$ cat config.mk
export PLATFORM = ihp-sg13g2
export DESIGN_NAME = debounce_moore
export DESIGN_NICKNAME = d
export VERILOG_FILES = /design/src/rtl/debounce_moore.sv
export SDC_FILE = /design/constraint.sdc
export NUM_CORES = 1
export LEC_CHECK = 0
export BUFFER_PORTS_ARGS = -buffer_cell sg13g2_buf_2
export CORE_AREA = 25 25 88 91
export CTS_CLUSTER_DIAMETER = 150
export DETAILED_ROUTE_END_ITERATION = 10
export DIE_AREA = 0 0 113 116
export PLACE_DENSITY = 0.3
export RECOVER_POWER = 100
export SLEW_MARGIN = 15
export SYNTH_ARGS = -nofsm -noshare
export SYNTH_HDL_FRONTEND = slang
export SYNTH_SLANG_ARGS = --single-unit
$ cat constraint.sdc
create_clock -name in_clk -period 0.8 [get_ports in_clk]
set_clock_uncertainty 0.05 [all_clocks]
set_input_delay 0.08 -clock in_clk [delete_from_list [all_inputs] [get_ports in_clk]]
set_output_delay 0.08 -clock in_clk [all_outputs]
set_load 0.02 [all_outputs]
$ cat src/rtl/debounce_moore.sv
// Debounce conditioner: optional two-flop synchronizer (DEBOUNCE_SYNC_EN) feeding a
// four-state Moore FSM that accepts a new level after STABLE_CYCLES identical samples.
module debounce_moore #(
    parameter int STABLE_CYCLES = 4,
    parameter int CNT_W         = $clog2(STABLE_CYCLES)
) (
    input  logic in_clk,
    input  logic in_rst,
    input  logic in_i,
    output logic o_q,
    output logic o_busy
);

    typedef enum logic [1:0] {
        IDLE_LO = 2'b00,
        WAIT_HI = 2'b01,
        IDLE_HI = 2'b10,
        WAIT_LO = 2'b11
    } state_t;

    localparam logic [CNT_W-1:0] CNT_LAST = CNT_W'(STABLE_CYCLES - 1);
    localparam logic [CNT_W-1:0] CNT_ONE  = CNT_W'(1);

    state_t           state_reg, state_next;
    logic [CNT_W-1:0] cnt_reg, cnt_next;
    logic             s;

`ifdef DEBOUNCE_SYNC_EN
    logic sync1_reg, sync2_reg;

    always_ff @(posedge in_clk) begin
        if (in_rst) begin
            sync1_reg <= 1'b0;
            sync2_reg <= 1'b0;
        end else begin
            sync1_reg <= in_i;
            sync2_reg <= sync1_reg;
        end
    end

    assign s = sync2_reg;
`else
    assign s = in_i;
`endif

    always_ff @(posedge in_clk) begin
        if (in_rst) begin
            state_reg <= IDLE_LO;
            cnt_reg   <= '0;
        end else begin
            state_reg <= state_next;
            cnt_reg   <= cnt_next;
        end
    end

    // The IDLE sample counts as the first of the STABLE_CYCLES, hence cnt starts at 1.
    always_comb begin
        state_next = state_reg;
        cnt_next   = cnt_reg;
        case (state_reg)
            IDLE_LO: begin
                if (s) begin
                    state_next = WAIT_HI;
                    cnt_next   = CNT_ONE;
                end else begin
                    cnt_next   = '0;
                end
            end
            WAIT_HI: begin
                if (!s) begin
                    state_next = IDLE_LO;
                    cnt_next   = '0;
                end else if (cnt_reg == CNT_LAST) begin
                    state_next = IDLE_HI;
                    cnt_next   = '0;
                end else begin
                    cnt_next   = cnt_reg + CNT_ONE;
                end
            end
            IDLE_HI: begin
                if (!s) begin
                    state_next = WAIT_LO;
                    cnt_next   = CNT_ONE;
                end else begin
                    cnt_next   = '0;
                end
            end
            WAIT_LO: begin
                if (s) begin
                    state_next = IDLE_HI;
                    cnt_next   = '0;
                end else if (cnt_reg == CNT_LAST) begin
                    state_next = IDLE_LO;
                    cnt_next   = '0;
                end else begin
                    cnt_next   = cnt_reg + CNT_ONE;
                end
            end
            default: begin
                state_next = IDLE_LO;
                cnt_next   = '0;
            end
        endcase
    end

    always_comb begin
        o_q    = (state_reg == IDLE_HI) || (state_reg == WAIT_LO);
        o_busy = (state_reg == WAIT_HI) || (state_reg == WAIT_LO);
    end

endmodule

## Word level (Yosys, flattened, before mapping)

Cells that the tools add are included.

| word-level totals | value |
|---|---|
| register bits | 4 |
| input bits | 3 |
| output and inout port bits | 2 |
| logic and storage cells | 28 |

| operators by class | value |
|---|---|
| $add $sub $neg | 1 |
| equality and inequality tests | 8 |
| multiplexer cells | 13 |
| reductions and logical operators | 4 |

Operators with widths:

| operator | count |
|---|---|
| $mux 2 | 9 |
| $pmux 2 s4 | 2 |
| $eq 2x2->1 const B | 3 |
| $ne 3x3->1 const B | 2 |
| $ne 2x2->1 const B | 2 |
| $reduce_and 4->1 | 1 |
| $add 2x1->2 const B | 1 |
| $eq 2x1->1 const B | 1 |
| $logic_not 2->1 | 1 |
| $logic_or 1x1->1 | 2 |
| $mux 1 | 2 |

## Depth between registers and ports, before layout

Gate-level depths: netlist of the first run.

| depth | value |
|---|---|
| depth after elaboration | 4 |
| depth in mapped cells | 2 |
| depth with buffers taken out | 2 |

## Least setup slack after synthesis of the first run

OpenSTA, ideal clock, no wires.

| timing path | value |
|---|---|
| path kind | register to register |
| start point | register state_reg[0] |
| end point | register state_reg[1] |
| setup time | 0.122 ns |
| arrival | 0.533 ns |
| data required time | 0.628 ns |
| slack | 0.095 ns |
| cell stages (with the launch flop) | 3 |
| buffers on the path | 0 |
| period minus slack after synthesis | 0.705 ns |
| cell sequence | dfrbpq_1 > and3_1 > mux2_1 |

| between the ends | value |
|---|---|
| cells in the longest elaborated chain, start to end | 3 |
| elaborated cells on any way between the ends | 10 |
| classes of those cells | 7 x eq/ne; 1 x mux; 2 x reduce/logical |

RTL lines:

| item | line | text |
|---|---|---|
| start: declaration | 24 | `state_t state_reg, state_next;` |
| start signal: assignment | 51 | `state_reg <= state_next;` |
| $eq 2x1->1 (tied with other cells) | 60 | `case (state_reg)` |
| $ne 3x3->1 (no line) / $ne 2x2->1 (equally long branches) | - |  |
| $reduce_and 4->1 (no line) | - |  |

Parallel ways exist; a longest one is shown, timed or not.
A chain may end at the register's enable or synchronous reset.

## Worst setup path after layout of the first run

| timing path | value |
|---|---|
| start point | register state_reg[1] |
| end point | register cnt_reg[1] |

| between the ends | value |
|---|---|
| cells in the longest elaborated chain, start to end | 2 |
| elaborated cells on any way between the ends | 5 |
| classes of those cells | 3 x eq/ne; 1 x mux; 1 x reduce/logical |

RTL lines:

| item | line | text |
|---|---|---|
| $eq 2x2->1 (tied with other cells) | 60 |  |
| $pmux 2 s4 * | 60 |  |
| end signal: assignment | 52 | `cnt_reg <= cnt_next;` |
| end: declaration | 25 | `logic [CNT_W-1:0] cnt_reg, cnt_next;` |

Mark *: on every way between the ends. The rest lies on a longest branch, timed or not.

==> results_dict.tcl, run 1 <==
set metrics [dict create \
    wl_metal4_um 0 \
    period_share_pct 86.09 \
    syn_area_um2 335.7 \
    via_per_inst 4.808 \
    worstPathCellList "xnor2_1 -> nor4_1" \
    maxCapViolations 0 \
    drcViolationCount 0 \
    nNetsFinal 31 \
    finalHoldViolCount 0 \
    drv_fanout 0 \
    synth_seq_cells 4 \
    top_layer "Metal3" \
    routedWlPerCell_um 21.42 \
    tightestPinTransition_ps 140.0 \
    route.metal3.wl_um 321 \
    yosysSeqAreaShare_pct 58.38 \
    worstHoldStart "in_rst" \
    leakage_uw 0.2242 \
    setup-tns-final_ps 0 \
    critPathKind "reg -> reg" \
    htree_num_levels 1 \
    grt_max_degree 6 \
    status "complete, no violations" \
    cts_resized 0 \
    diodes 0 \
    grt_pass1_wl_um 856 \
    boundaryPins 5 \
    syn_area_per_cell_um2 20.98 \
    period_minus_slack_ps 688.7 \
    drtAntennaViolNets 0 \
    reg2regPathDepth 2 \
    postCtsSetupRepairBufs 0 \
    hp-class "in -> reg" \
    crit_path_end_kind "flip-flop" \
    fp.dieW_um 113 \
    cts_root_buf "buf_2" \
    required_ps 740 \
    fmax_ghz 1.452 \
    worstReg2RegStart "state_reg[1]" \
    final_max_slew_viol_count 0 \
    tap_cells 0 \
    track_usage_pct 0.7750 \
    clk_pin_slew_worst_paths_ps 30 \
    rsz0062_at_grt "false" \
    die-area_mm2 0.01311 \
    drt_first_pass_iters 2 \
    min_to "cnt_reg[0]" \
    arrival_ps 630 \
    slew_headroom_pct 94.41 \
    drt-initial-drc-count 1 \
    rows 17 \
    vias 125 \
    ctsHoldBuffers 0 \
    worstPathMaxFanout 3 \
    critPathMaxStageDelay_ps 190 \
    whs_path_depth 2 \
    drive_gt1_share_pct 19.23 \
    grt_overflow 0 \
    initial_core_util_pct 8.371 \
    syn_to_final_growth_pct 21.08 \
    grt_antenna_before_repair 0 \
    netlist_instances 16 \
    critical_path.slowest_cell "dfrbpq_1" \
    cts_sinks 4 \
    clk_latency_ps 140 \
    coreArea_mm2 0.004010 \
    gp_congestion 0.4750 \
    die_y_um 116 \
    cp_num_buf_inv 0 \
    r2r_slack_ps 110 \
    cts_tree "done" \
    cts_buffers 3 \
    port_buffers 4 \
    r2r_end "cnt_reg[1]" \
    routed_wl_um 557 \
    power_density_mw_per_mm2 1037 \
    synthDistinctLibCells 10 \
    clock_path_buffers 2 \
    grt_pass1_vias 138 \
    holdWs_ps 52.26 \
    ys_warn_count 1 \
    cp-start-kind "flip-flop" \
    vdd_drop_max_uv 1830 \
    drt-metal2-wl_um 236 \
    finalSetupViolCount 0 \
    critPathTopFamily "flip-flops" \
]
worst max path at each step:
stage | startpoint | to | cells past startpoint
finish | state_reg[1] | cnt_reg[1] | 2
global route | state_reg[1] | cnt_reg[1] | 2
CTS | state_reg[0] | state_reg[1] | 2
detailed placement | state_reg[0] | state_reg[1] | 2
global placement | state_reg[0] | state_reg[1] | 2
floorplan | state_reg[0] | state_reg[1] | 2
per-stage QoR:
| stage | utilization [%] | area (um^2) | setup slack (ps) | cells | power (uW) |
|---|---|---|---|---|---|
| finish | 10.14 | 406.4 | 111.3 | 26 | 421.5 |
| global route | 10.14 | 406.4 | 65.49 | 26 | 443.6 |
| CTS | 10.50 | 420.9 | 124.9 | 26 | 429.5 |
| detailed placement | 9.819 | 393.7 | 124.1 | 23 | 301.9 |
| global placement | 9.819 | 393.7 | 128.7 | 23 | 302.6 |
| floorplan | - | 357.4 | 94.85 | 19 | 292.6 |
per-layer routing:
metal / vias to the layer above / track usage, %
Metal3: 0 / 1.624
Metal4: 0 / 0
Metal5: - / 0
Metal2: 53 / 1.442
Metal1: 72 / -
cells in the mapped netlist:
| cell | count | area [um^2] |
|---|---|---|
| dfrbpq_1 | 4 | 196.0 |
| and2_1 | 1 | 9.072 |
| nor2b_1 | 2 | 18.14 |
| nor3_1 | 2 | 18.14 |
| and3_1 | 1 | 12.70 |
| inv_1 | 1 | 5.443 |
| mux2_1 | 1 | 18.14 |
| nor4_2 | 1 | 21.77 |
| xnor2_1 | 2 | 29.03 |
| tiehi | 1 | 7.258 |
worst register-to-register path, delay by kind of cell (launching register included):
kind          cells  stage delay [ps]
xor+xnor          1              140
flops             1              190
simple gates      1              160
cell families after synthesis:
| family | count (synthesis) | synth area share [%] |
|---|---|---|
| other | 1 | 2.162 |
| multiplexers | 1 | 5.405 |
| buffers and inverters | 1 | 1.622 |
| XOR/XNOR | 2 | 8.649 |
| flip-flops | 4 | 58.38 |
| AND/OR/NAND/NOR | 7 | 23.78 |
layout by cell type (no fill, tap or decap), drive strengths merged:
cell type  n
buf        7
dfrbpq     4
tiehi      4
nor3       2
xnor2      2
nor2b      2
nor4       1
and2       1
and3       1
mux2       1
inv        1
area by class of cell:
cell class,instances,area [um^2]
fillers,311,3603
repair buffers,4,32.66
inverters,1,5.443
multi-input cells,10,116.1
clock buffers,3,27.22
flip-flops and latches,4,196.0
tie cells,4,29.03
report_power, final:
part / total [uW] / internal [uW] / switching (uW)
combinational: 18.1 / 7.94 / 10.2
clock: 124 / 73.1 / 50.6
sequential: 280 / 277 / 2.82
(Power assumes the default switching activity.)
==> run 2, diff against run 1 <==
Clock period 0.8 ns to 0.9 ns, I/O delays scaled along.
==> run 2 against run 1 <==
Core utilization unchanged. First-iteration DRC count increased to 27 times the previous value. Sequential share of layout area did not move. Critical endpoint is now state_reg[1]. Largest power group unchanged. Cell area is the same. Clock power is 9% lower. Hold slack gained 7.5 ps.
==> results_dict.tcl, run 2 (same netlist as run 1, synthesis figures left out) <==
set metrics [dict create \
    drtAntennaViolNets 0 \
    placed_area_um2 393.7 \
    track_usage_pct 0.7750 \
    clk_pin_slew_worst_paths_ps 30 \
    tap_cells 0 \
    via_per_inst 4.846 \
    crit_path_end_kind "flip-flop" \
    die_y_um 116 \
    holdWs_ps 59.81 \
    layout_commonest_cell "buf_2" \
    postCtsSetupRepairBufs 0 \
    setup-tns-final_ps 0 \
    reg2regPathDepth 2 \
    nFillCells 311 \
    drt-initial-drc-count 27 \
    ctsHoldBuffers 0 \
    period_share_pct 75.29 \
    drt_first_pass_iters 2 \
    cts_sinks 4 \
    cts_buffers 3 \
    drcViolationCount 0 \
    power_density_mw_per_mm2 929.7 \
    routedWlPerCell_um 21.81 \
    vias 126 \
    port_buffers 4 \
    drive_gt1_share_pct 19.23 \
    cts_tree "done" \
    arrival_ps 650 \
    coreArea_mm2 0.004010 \
    routed_wl_um 567 \
    boundaryPins 5 \
    fmax_ghz 1.476 \
    rows 17 \
    whs_path_depth 2 \
    rsz0062_at_grt "false" \
    final_max_slew_viol_count 0 \
    vdd_drop_max_uv 1405 \
    worstPathMaxFanout 3 \
    finalHoldViolCount 0 \
    required_ps 880 \
    grt_overflow 0 \
    nNetsFinal 31 \
    maxCapViolations 0 \
    post-place-ws_ps 234.1 \
    die-area_mm2 0.01311 \
    gp_congestion 0.4704 \
    slew_headroom_pct 94.67 \
    grt_max_degree 6 \
    grt_pass1_vias 135 \
    layout_common_cells "5 x buf_2, 4 x dfrbpq_1, 4 x tiehi" \
    diodes 0 \
    design_area_um2 406.4 \
    drv_fanout 0 \
    initial_core_util_pct 8.371 \
    cp-start-kind "flip-flop" \
    critPathKind "reg -> reg" \
    fp.dieW_um 113 \
    setup_slack_ps 222.4 \
    clk_latency_ps 140 \
    grt_antenna_before_repair 0 \
    grt_pass1_wl_um 914 \
    cts_root_buf "buf_2" \
    status "complete, no violations" \
    cts_resized 0 \
    syn_to_final_growth_pct 21.08 \
    tightestPinTransition_ps 133.6 \
    htree_num_levels 1 \
    finalSetupViolCount 0 \
    clock_path_buffers 2 \
    hp-class "in -> reg" \
    period_minus_slack_ps 677.6 \
    leakage_uw 0.2238 \
]
[run 2: cell counts in the layout (fill, tap and decap cells not counted)]
Identical to the previous run, type by type.
[run 2: path summary, 6_finish.rpt]
| path | startpoint | end | slack (ps) |
|---|---|---|---|
| hold / removal | in_rst | cnt_reg[0] | 60 |
| hold reg to reg | state_reg[0] | cnt_reg[1] | 250 |
| setup / recovery | cnt_reg[0] | state_reg[1] | 220 |
| setup reg to reg | cnt_reg[0] | state_reg[1] | 220 |
[run 2: power breakdown]
part           internal [uW]  switching (uW)
Combinational           7.06            8.96
Clock                   65.1            48.2
Sequential               246            2.51
Total                    318            59.7
[run 2: area by class of cell]
cell class | count | area (um^2) | area share (%)
clock buffers | 3 | 27.22 | 6.696
inverters | 1 | 5.443 | 1.339
multi-input cells | 10 | 116.1 | 28.57
flip-flops and latches | 4 | 196.0 | 48.21
tie cells | 4 | 29.03 | 7.143
repair buffers | 4 | 32.66 | 8.036
[run 2: worst max-delay path, cell delays in order, from the launching register on]
cell and delay (ps):
dfrbpq_1 200, and3_1 150, mux2_1 160
[run 2: routing by layer]
layer | GRT usage [%] | routed length (um) | up-vias
Metal2 | 1.758 | 279 | 54
Metal5 | 0 | 0 | -
Metal4 | 0 | 0 | 0
Metal1 | - | - | 72
Metal3 | 1.372 | 287 | 0
[run 2: per-stage QoR]
step / power (uW) / utilization, % / std cells
global route: 395.9 / 10.14 / 26
detailed placement: 268.5 / 9.819 / 23
global placement: 268.9 / 9.819 / 23
floorplan: 260.1 / - / 19
CTS: 382.5 / 10.50 / 26
finish: 377.9 / 10.14 / 26
